**src/rtl/fb_sched_pkg.sv**
```systemverilog
// Shared constants, pixel type and slot encoding for the framebuffer scheduler.
package fb_sched_pkg;

    localparam int FB_W   = 200;
    localparam int FB_H   = 150;
    localparam int ADDR_W = 15;

    typedef struct packed {
        logic [3:0] r;
        logic [3:0] g;
        logic [3:0] b;
    } pixel_t;

    typedef enum logic {SLOT_READ, SLOT_WRITE} slot_t;

    // Framebuffer cell index of a screen pixel at 4x4 scaling, before truncation.
    function automatic logic [31:0] cell_index(input logic [9:0] v, input logic [10:0] h,
                                               input int fb_w);
        return 32'(v >> 2) * 32'(fb_w) + 32'(h >> 2);
    endfunction

endpackage

```
**src/rtl/fb_sched_if.sv**
```systemverilog
// Write-requester and RAM port bundle of the framebuffer scheduler.
interface fb_sched_if
    import fb_sched_pkg::*;
#(
    parameter int N_WR   = 2,
    parameter int ADDR_W = 15
) ();

    // Handshake: a requester raises wr_req with wr_addr/wr_data and holds all three
    // stable until wr_gnt; the beat transfers in the cycle wr_gnt is high (combinational
    // from wr_req), and in the next cycle the requester drops wr_req or shows its next beat.
    logic [N_WR-1:0]        wr_req;
    logic [N_WR*ADDR_W-1:0] wr_addr;
    logic [N_WR*12-1:0]     wr_data;
    logic [N_WR-1:0]        wr_gnt;

    logic                   mem_en;
    logic                   mem_we;
    logic [ADDR_W-1:0]      mem_addr;
    pixel_t                 mem_wdata;
    pixel_t                 mem_rdata;

    modport master (
        input  wr_req, wr_addr, wr_data, mem_rdata,
        output wr_gnt, mem_en, mem_we, mem_addr, mem_wdata
    );

    modport slave (
        output wr_req, wr_addr, wr_data, mem_rdata,
        input  wr_gnt, mem_en, mem_we, mem_addr, mem_wdata
    );

endinterface

```
**src/rtl/fb_scheduler_rr_arbiter.sv**
```systemverilog
// Round-robin arbiter: one-hot grant to the first request at or after the pointer.
module rr_arbiter #(
    parameter int N = 2
) (
    input  logic         clk,
    input  logic         arst_n,
    input  logic [N-1:0] req,
    input  logic         en,
    output logic [N-1:0] gnt,
    output logic         ptr_upd
);

    localparam int PTR_W = (N > 1) ? $clog2(N) : 1;

    logic [PTR_W-1:0] ptr;
    logic [PTR_W-1:0] ptr_nxt;
    logic             found;

    // Outer loop walks priority distance from the pointer, inner loop finds that requester.
    always_comb begin
        gnt     = '0;
        found   = 1'b0;
        ptr_nxt = ptr;
        for (int i = 0; i < N; i++) begin
            for (int j = 0; j < N; j++) begin
                if (en && !found && req[j] && (((int'(ptr) + i) % N) == j)) begin
                    gnt[j]  = 1'b1;
                    found   = 1'b1;
                    ptr_nxt = PTR_W'((j + 1) % N);
                end
            end
        end
    end

    assign ptr_upd = found;

    always_ff @(posedge clk or negedge arst_n) begin
        if (!arst_n) begin
            ptr <= '0;
        end else if (ptr_upd) begin
            ptr <= ptr_nxt;
        end
    end

endmodule

```
**src/rtl/fb_scheduler.sv**
```systemverilog
// Time-division framebuffer scheduler: scan-out READ slots plus round-robin write slots.
// Define FB_SCHED_TEAR_FREE_EN to confine writes to vertical blanking.
module fb_scheduler
    import fb_sched_pkg::*;
#(
    parameter int FB_W      = fb_sched_pkg::FB_W,
    parameter int FB_H      = fb_sched_pkg::FB_H,
    parameter int ADDR_W    = fb_sched_pkg::ADDR_W,
    parameter int N_WR      = 2,
    parameter int V_VISIBLE = 600
) (
    input  logic        clk,
    input  logic        arst_n,
    input  logic [10:0] monitor_h_coord,
    input  logic [9:0]  monitor_v_coord,
    input  logic        monitor_enable,
    fb_sched_if.master  bus,
    output logic [3:0]  monitor_r,
    output logic [3:0]  monitor_g,
    output logic [3:0]  monitor_b,
    output logic        wr_err
);

`ifdef FB_SCHED_TEAR_FREE_EN
    localparam bit TEAR_FREE = 1'b1;
`else
    localparam bit TEAR_FREE = 1'b0;
`endif

    slot_t             slot;
    logic              in_vblank;
    logic              wr_slot;
    logic              gnt_any;
    logic              oor;
    logic [ADDR_W-1:0] rd_addr;
    logic [ADDR_W-1:0] sel_addr;
    pixel_t            sel_data;
    logic              rd_d1;
    logic              en_d1;
    logic              en_d2;
    pixel_t            pix_hold;

    assign slot      = (monitor_enable && (monitor_h_coord[1:0] == 2'd0)) ? SLOT_READ : SLOT_WRITE;
    assign in_vblank = 32'(monitor_v_coord) >= 32'(V_VISIBLE);
    // Reset also gates grants so nothing is accepted while state is being cleared.
    assign wr_slot   = arst_n && (slot == SLOT_WRITE) && (!TEAR_FREE || in_vblank);
    assign rd_addr   = ADDR_W'(cell_index(monitor_v_coord, monitor_h_coord, FB_W));

    rr_arbiter #(.N(N_WR)) u_arb (
        .clk     (clk),
        .arst_n  (arst_n),
        .req     (bus.wr_req),
        .en      (wr_slot),
        .gnt     (bus.wr_gnt),
        .ptr_upd (gnt_any)
    );

    always_comb begin
        sel_addr = '0;
        sel_data = '0;
        for (int i = 0; i < N_WR; i++) begin
            if (bus.wr_gnt[i]) begin
                sel_addr = bus.wr_addr[i*ADDR_W +: ADDR_W];
                sel_data = bus.wr_data[i*12 +: 12];
            end
        end
    end

    assign oor = 32'(sel_addr) >= 32'(FB_W * FB_H);

    // An out-of-range beat is still granted (so the requester moves on) but never reaches RAM.
    always_comb begin
        bus.mem_en    = 1'b0;
        bus.mem_we    = 1'b0;
        bus.mem_addr  = '0;
        bus.mem_wdata = '0;
        if (arst_n && (slot == SLOT_READ)) begin
            bus.mem_en   = 1'b1;
            bus.mem_addr = rd_addr;
        end else if (gnt_any) begin
            bus.mem_en    = !oor;
            bus.mem_we    = !oor;
            bus.mem_addr  = sel_addr;
            bus.mem_wdata = sel_data;
        end
    end

    always_ff @(posedge clk or negedge arst_n) begin
        if (!arst_n) begin
            rd_d1    <= 1'b0;
            en_d1    <= 1'b0;
            en_d2    <= 1'b0;
            pix_hold <= '0;
            wr_err   <= 1'b0;
        end else begin
            rd_d1 <= (slot == SLOT_READ);
            en_d1 <= monitor_enable;
            en_d2 <= en_d1;
            if (rd_d1) begin
                pix_hold <= bus.mem_rdata;
            end
            if (gnt_any && oor) begin
                wr_err <= 1'b1;
            end
        end
    end

    assign monitor_r = en_d2 ? pix_hold.r : 4'h0;
    assign monitor_g = en_d2 ? pix_hold.g : 4'h0;
    assign monitor_b = en_d2 ? pix_hold.b : 4'h0;

endmodule

```
**src/flat_wrapper.sv**
```systemverilog
// flat-port wrapper written by rule: the top's interface ports become plain ports
module fb_scheduler_flat import fb_sched_pkg::*;
#(
    parameter int FB_W      = fb_sched_pkg::FB_W,
    parameter int FB_H      = fb_sched_pkg::FB_H,
    parameter int ADDR_W    = fb_sched_pkg::ADDR_W,
    parameter int N_WR      = 2,
    parameter int V_VISIBLE = 600
)
  (clk, arst_n, monitor_h_coord, monitor_v_coord, monitor_enable, monitor_r, monitor_g, monitor_b, wr_err, bus_wr_req, bus_wr_addr, bus_wr_data, bus_mem_rdata, bus_wr_gnt, bus_mem_en, bus_mem_we, bus_mem_addr, bus_mem_wdata);
  fb_sched_if #(.N_WR(N_WR), .ADDR_W(ADDR_W)) bus_i ();
  input  logic clk;
  input  logic arst_n;
  input  logic [10:0] monitor_h_coord;
  input  logic [9:0] monitor_v_coord;
  input  logic monitor_enable;
  output logic [3:0] monitor_r;
  output logic [3:0] monitor_g;
  output logic [3:0] monitor_b;
  output logic wr_err;
  input wire logic [$bits(bus_i.wr_req)-1:0] bus_wr_req;
  input wire logic [$bits(bus_i.wr_addr)-1:0] bus_wr_addr;
  input wire logic [$bits(bus_i.wr_data)-1:0] bus_wr_data;
  input wire logic [$bits(bus_i.mem_rdata)-1:0] bus_mem_rdata;
  output wire logic [$bits(bus_i.wr_gnt)-1:0] bus_wr_gnt;
  output wire logic [$bits(bus_i.mem_en)-1:0] bus_mem_en;
  output wire logic [$bits(bus_i.mem_we)-1:0] bus_mem_we;
  output wire logic [$bits(bus_i.mem_addr)-1:0] bus_mem_addr;
  output wire logic [$bits(bus_i.mem_wdata)-1:0] bus_mem_wdata;
  assign bus_i.wr_req = bus_wr_req;
  assign bus_i.wr_addr = bus_wr_addr;
  assign bus_i.wr_data = bus_wr_data;
  assign bus_i.mem_rdata = bus_mem_rdata;
  assign bus_wr_gnt = bus_i.wr_gnt;
  assign bus_mem_en = bus_i.mem_en;
  assign bus_mem_we = bus_i.mem_we;
  assign bus_mem_addr = bus_i.mem_addr;
  assign bus_mem_wdata = bus_i.mem_wdata;
  fb_scheduler #(.FB_W(FB_W), .FB_H(FB_H), .ADDR_W(ADDR_W), .N_WR(N_WR), .V_VISIBLE(V_VISIBLE)) u_core (.clk(clk), .arst_n(arst_n), .monitor_h_coord(monitor_h_coord), .monitor_v_coord(monitor_v_coord), .monitor_enable(monitor_enable), .bus(bus_i), .monitor_r(monitor_r), .monitor_g(monitor_g), .monitor_b(monitor_b), .wr_err(wr_err));
endmodule
```
**config.mk**
```make
export PLATFORM = ihp-sg13g2
export DESIGN_NAME = fb_scheduler_flat
export DESIGN_NICKNAME = d
export VERILOG_FILES = /design/src/rtl/fb_sched_pkg.sv /design/src/rtl/fb_sched_if.sv /design/src/rtl/fb_scheduler_rr_arbiter.sv /design/src/rtl/fb_scheduler.sv /design/src/flat_wrapper.sv
export SDC_FILE = /design/constraint.sdc
export NUM_CORES = 1
export LEC_CHECK = 0
export BUFFER_PORTS_ARGS = -buffer_cell sg13g2_buf_2
export CELL_PAD_IN_SITES_DETAIL_PLACEMENT = 1
export CELL_PAD_IN_SITES_GLOBAL_PLACEMENT = 2
export CORE_MARGIN = 20
export CORE_UTILIZATION = 28
export DETAILED_ROUTE_END_ITERATION = 10
export MAX_ROUTING_LAYER = Metal4
export PLACE_DENSITY = 0.95
export SETUP_SLACK_MARGIN = 0.02
export SLEW_MARGIN = 40
export SYNTH_ARGS = -nofsm -noshare
export SYNTH_HDL_FRONTEND = slang
export SYNTH_SLANG_ARGS = --single-unit
```
**constraint.sdc**
```tcl
create_clock -name clk -period 6.7 [get_ports clk]
set_clock_uncertainty 0.2 [all_clocks]
set_input_delay 1.34 -clock clk [delete_from_list [all_inputs] [get_ports clk]]
set_output_delay 1.34 -clock clk [all_outputs]
set_load 0.01 [all_outputs]
```
* Word-level counts from Yosys, hierarchy flattened
Cells that the tools add are included.
** Storage, ports and cells
- Output and inout bits :: 44
- Register bits after elaboration :: 17
- Word-level logic and storage cells :: 64
** Cells by class
- Eq/ne operators :: 1
- Multipliers :: 1
- Muxes and demuxes :: 26
- Reductions and logical operators :: 24
- $lt $le $gt $ge :: 1
- Bitwise operators :: 1
- $add $sub $neg :: 2
** Operators by type and width (count)
- $logic_not 32->1 :: 2
- $mux 15 :: 4
- $mux 12 :: 4
- $add 15x9->15 :: 1
- $ge 15x15->1 const B :: 1
- $logic_and 1x1->1 :: 15
- $mux 1 :: 15
- $mul 8x5->12 const B :: 1
- $mux 4 :: 3
- $logic_not 1->1 :: 4
- $reduce_bool 4->1 :: 1
- $eq 2x2->1 const B :: 1
- $logic_not 2->1 :: 1
- $reduce_and 2->1 :: 1
- $add 1x1->1 const B :: 1
- $and 1x1->1 const A :: 1

* Depth between registers and ports, before layout
Gate-level depths: netlist (run 1).
- Word-level depth :: 27
- Depth in mapped cells :: 11
- Gate-level depth less buffers :: 9

* Modules after synthesis
A second synthesis (run 1) with hierarchy kept.
** Unflattened totals
- Cells, all modules :: 357
- Area, all modules :: 4396.9 µm²
** By module, submodules not included
- fb_scheduler :: area each 4269.9 µm², sequential area each 783.8 µm², cells an instance 347, instances 1
- rr_arbiter :: area each 127.0 µm², sequential area each 49.0 µm², cells an instance 10, instances 1

* Worst setup path after synthesis (run 1)
Ideal clock, no wire load.
- Kind :: input to output
- Start :: input port monitor_v_coord[5]
- End :: output port bus_mem_addr[14]
- Path buffers :: 1
- Data required time :: 5160 ps
- Slack :: 2484 ps
- Arrival :: 2676 ps
- Stages :: 10
- Cells stage by stage :: buf_8 > nand2b_2 > a21o_1 > a22oi_1 > xnor2_1 > a221oi_1 > nor3_2 > nand4_1 > or4_1 > nand4_1
** Between the ends
- Word-level cells in the longest chain between the ends :: 3
** RTL lines
- start, declared :: RTL line flat_wrapper.sv:15 : input logic [9:0] monitor_v_coord;
- $mul 8x5->12 :: RTL line fb_sched_pkg.sv:19 : return 32'(v >> 2) * 32'(fb_w) + 32'(h >> 2);
- $add 15x9->15 :: RTL line fb_sched_pkg.sv:19
- $mux 15 :: RTL line fb_scheduler.sv:77 : if (arst_n && (slot == SLOT_READ)) begin
- end, declared :: RTL line flat_wrapper.sv:28 : output wire logic [$bits(bus_i.mem_addr)-1:0] bus_mem_addr;
Every way passes these cells.

* Worst setup path after layout (run 1)
Same ends and word-level chain as after synthesis.

==> qor.yml, run 1 <==
status: "complete, no violations"
cts.htree.levels: 2
synth_simple_gate_area_share_pct: 26.8
synth_top_area_share_pct: 21.2
wl_um: 12800
cts_hold_buf: 0
min_to: "u_core.en_d2$_DFF_PN0_"
overflow: 0
dp_hpwl_um: 11400
rows: 30
synth-seq-area-share_pct: 21.2
cts_tree: "done"
hp-start: "u_core.en_d1$_DFF_PN0_"
crit_path_end_kind: "output pin"
critPathMaxFanout: 8
ios: 136
setup_violations: 0
grt_pass1_vias: 2755
layoutNonFillerInstCount: 455
drt_pass1_iterations: 4
grt_max_degree: 9
synthFlopType: "dfrbpq_1"
synth_xor_xnor_area_share_pct: 11.1
synth_largest_area_cell: "dfrbpq_1"
dr.max_layer_used: "Metal4"
synthTopCellsByArea: "dfrbpq_1 (21%), xnor2_1 (8.1%), a22oi_1 (7.5%)"
critPathLaunchType: "primary input"
port_buffers: 133
yosys_warnings: 1
synth_comb_area_leader: "simple AND/OR/NAND/NOR gates"
critPathSlowestCell: "nor4_1"
antenna_found_initial: 0
crit_chain: "buf_2 > buf_1 > buf_1 > nand2b_1 > nor3_1 > nor4_1 > or4_1 > a21oi_1 > nor3_2 > nand4_1 > or4_1 > nand4_1 > buf_2"
syn-num-nets: 402
drive_gt1_share_pct: 31.9
cts-root-buf: "buf_4"
muxShareOfSynthArea_pct: 6.06
synth-seq-cells: 17
leakage_nw: 494
grt_pass1_wl_um: 19200
reg2reg_from: "u_core.u_arb.ptr$_DFFE_PN0P_"
netlist_area_mm2: 0.00393
routedWlPerCell_um: 28.1
tap_cells: 0
clkTransAtPathRegs_ps: 40
preCtsSetupSlack_ps: 1930
drtIter0Drc: 107
gp_congestion: 0.787
drv_fanout: 0
finalWorstSetupSlack_ps: 1940
wl_metal2_um: 6470
die_h_um: 158
die_area_mm2: 0.0251
wl_metal3_um: 6150
syn_inst: 310
cts_resized: 0
setup_tns_ps: 0
dr_wl_metal4_um: 152
via_count: 2612
tightest_slew_ps: 321
fmax_mhz: 210
fin_nets: 546
p_per_area_mw_per_mm2: 70.8
chipWidth_um: 158
clock-sinks: 17
ir_worst_vdd_mv: 1.34
critical_path_buf_inv_count: 4
final_hold_viol_count: 0
r2r-end: "u_core.wr_err$_DFFE_PN0P_"
initial_core_util_pct: 29.3
track_usage_pct: 9.18
synthTopCellsByCount: "inv_1 (29), a22oi_1 (27), o21ai_1 (27), nor2_1 (23)"
maxSlewViolCount: 0
areaGrowthSynthToFinish_pct: 30.0
cp.arrival_ps: 3220
rsz0062_at_grt: "false"
min_period_ps: 4760
dpl.cell_count: 447
yosysMostFrequentCell: "inv_1"
required_ps: 5160
diodes: 0
avgViaCountPerCell: 5.74
remaining_drc_errors: 0
insertion_delay_ps: 180
postCtsSetupBuffers: 0
synth_cell_types: 33
ant_nets: 0
synth_area_per_cell_um2: 12.7
reg2reg_depth: 8
path_delay_family: "simple AND/OR/NAND/NOR gates"
crit_path_max_incr_delay_ps: 280
cap_violations: 0
core_area_mm2: 0.0134
numCtsBuffers: 5
regToRegSetupSlack_ps: 5010
hold_depth: 0
worstHoldPathType: "flip-flop to flip-flop"
cts_max_path_buffers: 2
fin_crit_sh_pct: 71.1
crit_type: "primary input to output pin"
slew-limit-headroom_pct: 87.2
synth_compound_area_share_pct: 23.6
[worst reg2reg max path: stages (launching register included)]
cell,delay [ps]
dfrbpq_1,200
nand2b_1,100
and2_1,180
buf_1,190
nor2b_1,230
a22oi_1,130
nor4_1,170
o21ai_1,120
nand2b_1,60
[how the worst max path moves through the flow]
| stage | from | to | cells past startpoint |
|---|---|---|---|
| after CTS | monitor_v_coord[5] | bus_mem_addr[14] | 13 |
| final | monitor_v_coord[5] | bus_mem_addr[14] | 13 |
| after floorplan | monitor_v_coord[5] | bus_mem_addr[14] | 10 |
| after global placement | monitor_v_coord[5] | bus_mem_addr[14] | 13 |
| after global routing | monitor_v_coord[5] | bus_mem_addr[14] | 13 |
| after detailed placement | monitor_v_coord[5] | bus_mem_addr[14] | 13 |
[metrics by stage]
| step | power [mW] | area (um2) | utilization, % | hold slack [ps] |
|---|---|---|---|---|
| after floorplan | 0.255 | 3930 | - | -16.4 |
| final | 0.361 | 5100 | 38.1 | 1.95 |
| after global routing | 0.383 | 5100 | 38.1 | 11.6 |
| after global placement | 0.307 | 5020 | 37.5 | -14.5 |
| after detailed placement | 0.311 | 5020 | 37.5 | -6.03 |
| after CTS | 0.365 | 5100 | 38.1 | 5.20 |
[layer usage]
layer / vias up / track usage [%]
Metal1: 1396 / -
Metal2: 1193 / 15.7
Metal3: 23 / 11.1
Metal4: 0 / 0.108
Metal5: - / -
[power breakdown]
| part | internal (mW) | total [mW] | switching, mW |
|---|---|---|---|
| clock network | 0.0287 | 0.0526 | 0.0235 |
| registers | 0.155 | 0.161 | 0.00543 |
| logic | 0.0715 | 0.148 | 0.0763 |
[cell usage in the layout, fill, tap and decap left out, drive strengths merged]
cell,count
nand3,6
nand3b,1
dfrbpq,17
nor2b,4
nand2b,8
and3,8
a21o,6
o21ai,27
mux2,13
a221oi,9
a21oi,20
xnor2,22
nor2,23
or2,8
nand2,13
nor4,6
buf,161
or3,1
nand4,3
nor3,8
or4,2
inv,32
and2,22
a22oi,27
xor2,8
[state kept, by name (all words and copies together) (netlist names)]
name              count
u_core.rd_d1          1
u_core.wr_err         1
u_core.en_d2          1
u_core.pix_hold      12
u_core.u_arb.ptr      1
u_core.en_d1          1
[kinds of logic (layout without fill, tap and decap cells)]
family          Yosys count  after routing
flops                    17             17
simple gates            113            113
mux                      13             13
compound gates           89             89
buf+inv                  48            193
xor+xnor                 30             30
[final cells by class]
class                           count  area, um2
Sequential cell                    17        833
Clock inverter                      3       16.3
Multi-Input combinational cell    245       2650
Clock buffer                        5       72.6
Inverter                           29        158
Timing Repair Buffer              156       1370
Fill cell                        1070       8290
(Power assumes the default switching activity.)
==> inputs of run 2 (changes only) <==
- CORE_UTILIZATION: 28 -> 26
- PLACE_DENSITY: 0.95 -> 0.91
- clock period: 6.7 -> 4.57 ns (I/O delays scaled with it)
==> run 2 against run 1 <==
Net effect:
- count of clock-buffer cells in the layout stayed put
- via count is 2.1% higher
- register-to-register slack worse by 2200 ps
- combinational power is 48% higher
- first-iteration DRC count is 45% higher
- worst setup slack worse by 1200 ps
- sequential power is 46% higher
- critical path type unchanged
==> qor.yml, run 2 (synthesis results as in run 1) <==
status: "complete, no violations"  # unchanged
core_area_mm2: 0.0143  # was 0.0134 mm2
worstHoldPathType: "flip-flop to flip-flop"  # unchanged
drive_gt1_share_pct: 31.9  # unchanged
r2r-end: "u_core.wr_err$_DFFE_PN0P_"  # unchanged
largest_reg_flops: 12  # unchanged
initial_core_util_pct: 27.4  # was 29.3%
final.fill_count: 1125  # was 1,070
clock-sinks: 17  # unchanged
drtIter0Drc: 155  # was 107
cts_max_path_buffers: 2  # unchanged
chipWidth_um: 163  # was 158 um
required_ps: 3460  # was 5160 ps
dpl.cell_count: 447  # unchanged
dr_wl_metal4_um: 174  # was 152 um
multi_input_area_mm2: 0.00265  # unchanged
insertion_delay_ps: 180  # about the same
leakage_nw: 555  # was 494 nW
crit_type: "primary input to output pin"  # unchanged
areaGrowthSynthToFinish_pct: 30.0  # unchanged
critPathLaunchType: "primary input"  # unchanged
setup_tns_ps: 0  # unchanged
utilization_pct: 35.6  # was 38.1%
reg2reg_depth: 7  # was 8
regToRegSetupSlack_ps: 2850  # was 5010 ps
fmax_mhz: 259
reg2reg_from: "u_core.u_arb.ptr$_DFFE_PN0P_"  # unchanged
grt_pass1_vias: 2708  # was 2,755
dp_hpwl_um: 11400  # about the same
grt_pass1_wl_um: 18600  # was 19,200 um
ios: 136  # unchanged
slew-limit-headroom_pct: 82.5  # was 87.2%
drv_fanout: 0  # unchanged
diodes: 0  # unchanged
layoutNonFillerInstCount: 455  # unchanged
finalWorstSetupSlack_ps: 706  # was 1940 ps
cp.arrival_ps: 2750  # was 3220 ps
crit_path_end_kind: "output pin"  # unchanged
final_cell_mix: "buf_2 (133), inv_1 (32), a22oi_1 (27), o21ai_1 (27)"  # unchanged
routedWlPerCell_um: 28.5  # was 28.1 um
p_per_area_mw_per_mm2: 105  # was 70.8 mW/mm2
cts-root-buf: "buf_4"  # unchanged
overflow: 0  # unchanged
tightest_slew_ps: 440  # was 321 ps
cap_violations: 0  # unchanged
ff_latch_area_um2: 833  # unchanged
gp_congestion: 0.721  # was 0.787
antenna_found_initial: 0  # unchanged
fin_crit_sh_pct: 84.5
rsz0062_at_grt: "false"  # unchanged
preCtsSetupSlack_ps: 707  # was 1930 ps
rows: 31  # was 30
cts_resized: 0  # unchanged
setup_violations: 0  # unchanged
critical_path.startpoint: "monitor_v_coord[5]"  # unchanged
remaining_drc_errors: 0  # unchanged
cp-endpoint: "bus_mem_addr[14]"  # unchanged
tap_cells: 0  # unchanged
cts_tree: "done"  # unchanged
fin_nets: 546  # unchanged
die_h_um: 163  # was 158 um
final_hold_viol_count: 0  # unchanged
clkTransAtPathRegs_ps: 40  # about the same
port_buffers: 133  # unchanged
wl_metal2_um: 6580  # was 6470 um
grt_max_degree: 9  # unchanged
regMostFlops: "u_core.pix_hold"  # unchanged
cts_hold_buf: 0  # unchanged
wl_um: 13000  # was 12,800 um
numCtsBuffers: 5  # unchanged
ant_nets: 0  # unchanged
ir_worst_vdd_mv: 1.67  # was 1.34 mV
final_common_cell: "buf_2"  # unchanged
track_usage_pct: 8.55  # was 9.18%
avgViaCountPerCell: 5.86  # was 5.74
die_area_mm2: 0.0265  # was 0.0251 mm2
postCtsSetupBuffers: 0  # unchanged
drt_pass1_iterations: 4  # unchanged
cts.htree.levels: 2  # unchanged
maxSlewViolCount: 0  # unchanged
critPathMaxFanout: 7  # was 8
min_period_ps: 3860
wl_metal3_um: 6200  # was 6150 um
via_count: 2666  # was 2,612
[run 2: per-stage QoR]
stage	instance area, um2	hold WS [ps]	total power [mW]
2_1_floorplan	3930	-16.4	0.374
3_3_place_gp	5020	-15.1	0.448
3_5_place_dp	5020	-1.79	0.456
4_1_cts	5100	4.50	0.536
5_1_grt	5100	11.3	0.563
6_report	5100	1.49	0.535
[run 2: cell type report]
| cell class | instances | area share (%) |
|---|---|---|
| clock buffers | 5 | 1.42 |
| clock inverters | 3 | 0.320 |
| inverters | 29 | 3.09 |
| multi-input cells | 245 | 51.9 |
| flip-flops and latches | 17 | 16.3 |
| repair buffers | 156 | 26.9 |
[run 2: per-layer routing]
metal	vias to the layer above	global-route usage (%)	share of wire [%]
Metal5	-	-	0
Metal4	0	0	1.3
Metal3	49	10.3	48
Metal2	1230	14.8	51
Metal1	1387	-	-
[run 2: report_power, final]
part | total (mW) | internal [mW] | switching [mW]
sequential | 0.235 | 0.228 | 0.00744
combinational | 0.219 | 0.105 | 0.114
clock | 0.0808 | 0.0422 | 0.0381
[run 2: worst min path at each step]
stage,startpoint,to,slack (ps),cells after the start
final,u_core.en_d1$_DFF_PN0_,u_core.en_d2$_DFF_PN0_,1,0
after global routing,u_core.en_d1$_DFF_PN0_,u_core.en_d2$_DFF_PN0_,10,0
after CTS,u_core.en_d1$_DFF_PN0_,u_core.en_d2$_DFF_PN0_,4,0
after detailed placement,u_core.en_d1$_DFF_PN0_,u_core.en_d2$_DFF_PN0_,-2,0
after global placement,u_core.en_d1$_DFF_PN0_,u_core.en_d2$_DFF_PN0_,-20,0
after floorplan,u_core.en_d1$_DFF_PN0_,u_core.en_d2$_DFF_PN0_,-20,0
[run 2: critical path, stage by stage]
cell	delay [ps]
buf_2	80
buf_1	160
buf_1	170
nand2b_1	130
nor3_1	50
nor4_1	240
or4_1	170
a21oi_1	60
nor3_2	170
nand4_1	230
or4_1	250
nand4_1	50
buf_2	90
==> inputs of run 3 (changes only) <==
- clock period: 4.57 -> 3.85 ns (I/O delays scaled with it)
==> run 3 against run 2 <==
Net effect:
- worst setup slack worse by 370 ps
- clock power up 16%
- via count down 1.4%
- non-clock buffer count up 1
- total power up 18%
- routed wire length up 0.45%
- largest cell class unchanged
==> qor.yml, run 3 (synthesis results as in run 1) <==
status: "complete, no violations"  # unchanged
antenna_found_initial: 0  # unchanged
largest_reg_flops: 12  # unchanged
grtUsagemetal3_pct: 10.4  # was 10.3%
cts_resized: 0  # unchanged
cts-root-buf: "buf_4"  # unchanged
whs_ps: 95.9  # was 1.49 ps
min_period_ps: 3510
dpl.cell_count: 447  # unchanged
metal4_usage_pct: 0  # unchanged
wl_metal2_um: 6640  # was 6580 um
via_count: 2629  # was 2,666
dp_hpwl_um: 11500  # was 11,400 um
grt_pass1_vias: 2733  # was 2,708
regMostFlops: "u_core.pix_hold"  # unchanged
top_usage_layer: "Metal2"  # unchanged
numCtsBuffers: 5  # unchanged
ir_worst_vdd_mv: 2.12  # was 1.67 mV
cts.htree.levels: 2  # unchanged
cts_hold_buf: 0  # unchanged
die_area_mm2: 0.0265  # unchanged
cts_tree: "done"  # unchanged
crit_path_max_incr_delay_ps: 250  # about the same
fin_nets: 547  # was 546
final.fill_count: 1142  # was 1,125
maxSlewViolCount: 0  # unchanged
cp.arrival_ps: 2540  # was 2750 ps
crit_type: "primary input to output pin"  # unchanged
setup_tns_ps: 0  # unchanged
ff_latch_area_um2: 833  # unchanged
drv_fanout: 0  # unchanged
postCtsSetupBuffers: 0  # unchanged
p_per_area_mw_per_mm2: 123  # was 105 mW/mm2
crit_path_end_kind: "output pin"  # unchanged
cap_violations: 0  # unchanged
insertion_delay_ps: 180  # about the same
tap_cells: 0  # unchanged
die_h_um: 163  # unchanged
fin_crit_sh_pct: 91.3
drive_gt1_share_pct: 31.8  # was 31.9%
critPathSlowestCell: "or4_1"  # unchanged
ant_nets: 0  # unchanged
critPathLaunchType: "primary input"  # unchanged
dr_wl_metal4_um: 78  # was 174 um
grt_pass1_wl_um: 18700  # was 18,600 um
initial_core_util_pct: 27.4  # unchanged
avgViaCountPerCell: 5.77  # was 5.86
chipWidth_um: 163  # unchanged
overflow: 0  # unchanged
routedWlPerCell_um: 28.5  # about the same
clkTransAtPathRegs_ps: 40  # about the same
critPathMaxFanout: 6  # was 7
critical_path.startpoint: "monitor_v_coord[3]"  # was monitor_v_coord[5]
final_common_cell: "buf_2"  # unchanged
final_cell_mix: "buf_2 (133), inv_1 (32), a22oi_1 (27), o21ai_1 (27)"  # unchanged
wl_um: 13000  # about the same
rsz0062_at_grt: "false"  # unchanged
rows: 31  # unchanged
track_usage_pct: 8.62  # was 8.55%
drt_pass1_iterations: 6  # was 4
multi_input_area_mm2: 0.00265  # unchanged
totalPowerFinal_uw: 632  # was 535 uW
slew-limit-headroom_pct: 84.9  # was 82.5%
setup_violations: 0  # unchanged
hp-start: "u_core.wr_err$_DFFE_PN0P_"  # was u_core.en_d1$_DFF_PN0_
port_buffers: 133  # unchanged
areaGrowthSynthToFinish_pct: 30.4  # was 30.0%
clock-sinks: 17  # unchanged
layoutNonFillerInstCount: 456  # was 455
cts_max_path_buffers: 2  # unchanged
grt_max_degree: 9  # unchanged
gp_congestion: 0.722  # was 0.721
drtIter0Drc: 100  # was 155
ios: 136  # unchanged
required_ps: 2880  # was 3460 ps
reg2reg_from: "u_core.u_arb.ptr$_DFFE_PN0P_"  # unchanged
use_metal2_pct: 14.9  # was 14.8%
worstHoldPathType: "flip-flop to flip-flop"  # unchanged
tightest_slew_ps: 379  # was 440 ps
fmax_mhz: 285
remaining_drc_errors: 0  # unchanged
crit_chain: "buf_2 > buf_1 > and2_1 > mux2_2 > xnor2_1 > or4_1 > a21oi_1 > nor3_2 > nand4_1 > or4_1 > nand4_1 > buf_2"  # was buf_2 > buf_1 > buf_1 > nand2b_1 > nor3_1 > nor4_1 > or4_1 > a21oi_1 > nor3_2 > nand4_1 > or4_1 > nand4_1 > buf_2
wl_metal3_um: 6290  # was 6200 um
diodes: 0  # unchanged
leakage_nw: 553  # was 555 nW
core_area_mm2: 0.0143  # unchanged
final_hold_viol_count: 0  # unchanged
[run 3: metrics by stage]
step	setup WS, ps	instance area, um2	utilization, %
2_1_floorplan	774	3930	-
5_1_grt	199	5120	35.7
4_1_cts	336	5100	35.6
3_5_place_dp	340	5020	35.0
6_report	336	5120	35.7
3_3_place_gp	421	5020	35.0
[run 3: worst paths after layout]
path	cells after the start	slack (ps)	to
worst max-delay path	12	340	bus_mem_addr[14]
worst min-delay path	1	100	u_core.wr_err$_DFFE_PN0P_
worst max register to register	7	2140	u_core.wr_err$_DFFE_PN0P_
worst min register to register	1	100	u_core.wr_err$_DFFE_PN0P_
max in group asynchronous	3	2400	u_core.pix_hold[5]$_DFFE_PN0P_
min in group asynchronous	2	780	u_core.u_arb.ptr$_DFFE_PN0P_
[run 3: worst max-delay path, delay by kind of cell]
family	cells	cell delay [ps]
XOR/XNOR	1	230
buffers and inverters	3	310
AO/OA/AOI/OAI	1	60
multiplexers	1	160
AND/OR/NAND/NOR	6	1030
[run 3: layer usage]
layer,vias to the layer above,share of wire (%)
Metal3,26,48
Metal4,0,0.60
Metal1,1393,-
Metal2,1210,51
Metal5,-,0
[run 3: layout make-up]
| type | instances | area share, % |
|---|---|---|
| inverter | 29 | 3.08 |
| clock buffer | 5 | 1.42 |
| clock inverter | 3 | 0.319 |
| sequential | 17 | 16.3 |
| multi-input combinational | 245 | 51.8 |
| timing repair buffer | 157 | 27.1 |
[run 3: report_power, final]
part / internal, mW / switching (mW)
Combinational: 0.125 / 0.133
Clock: 0.0500 / 0.0432
Sequential: 0.270 / 0.0101
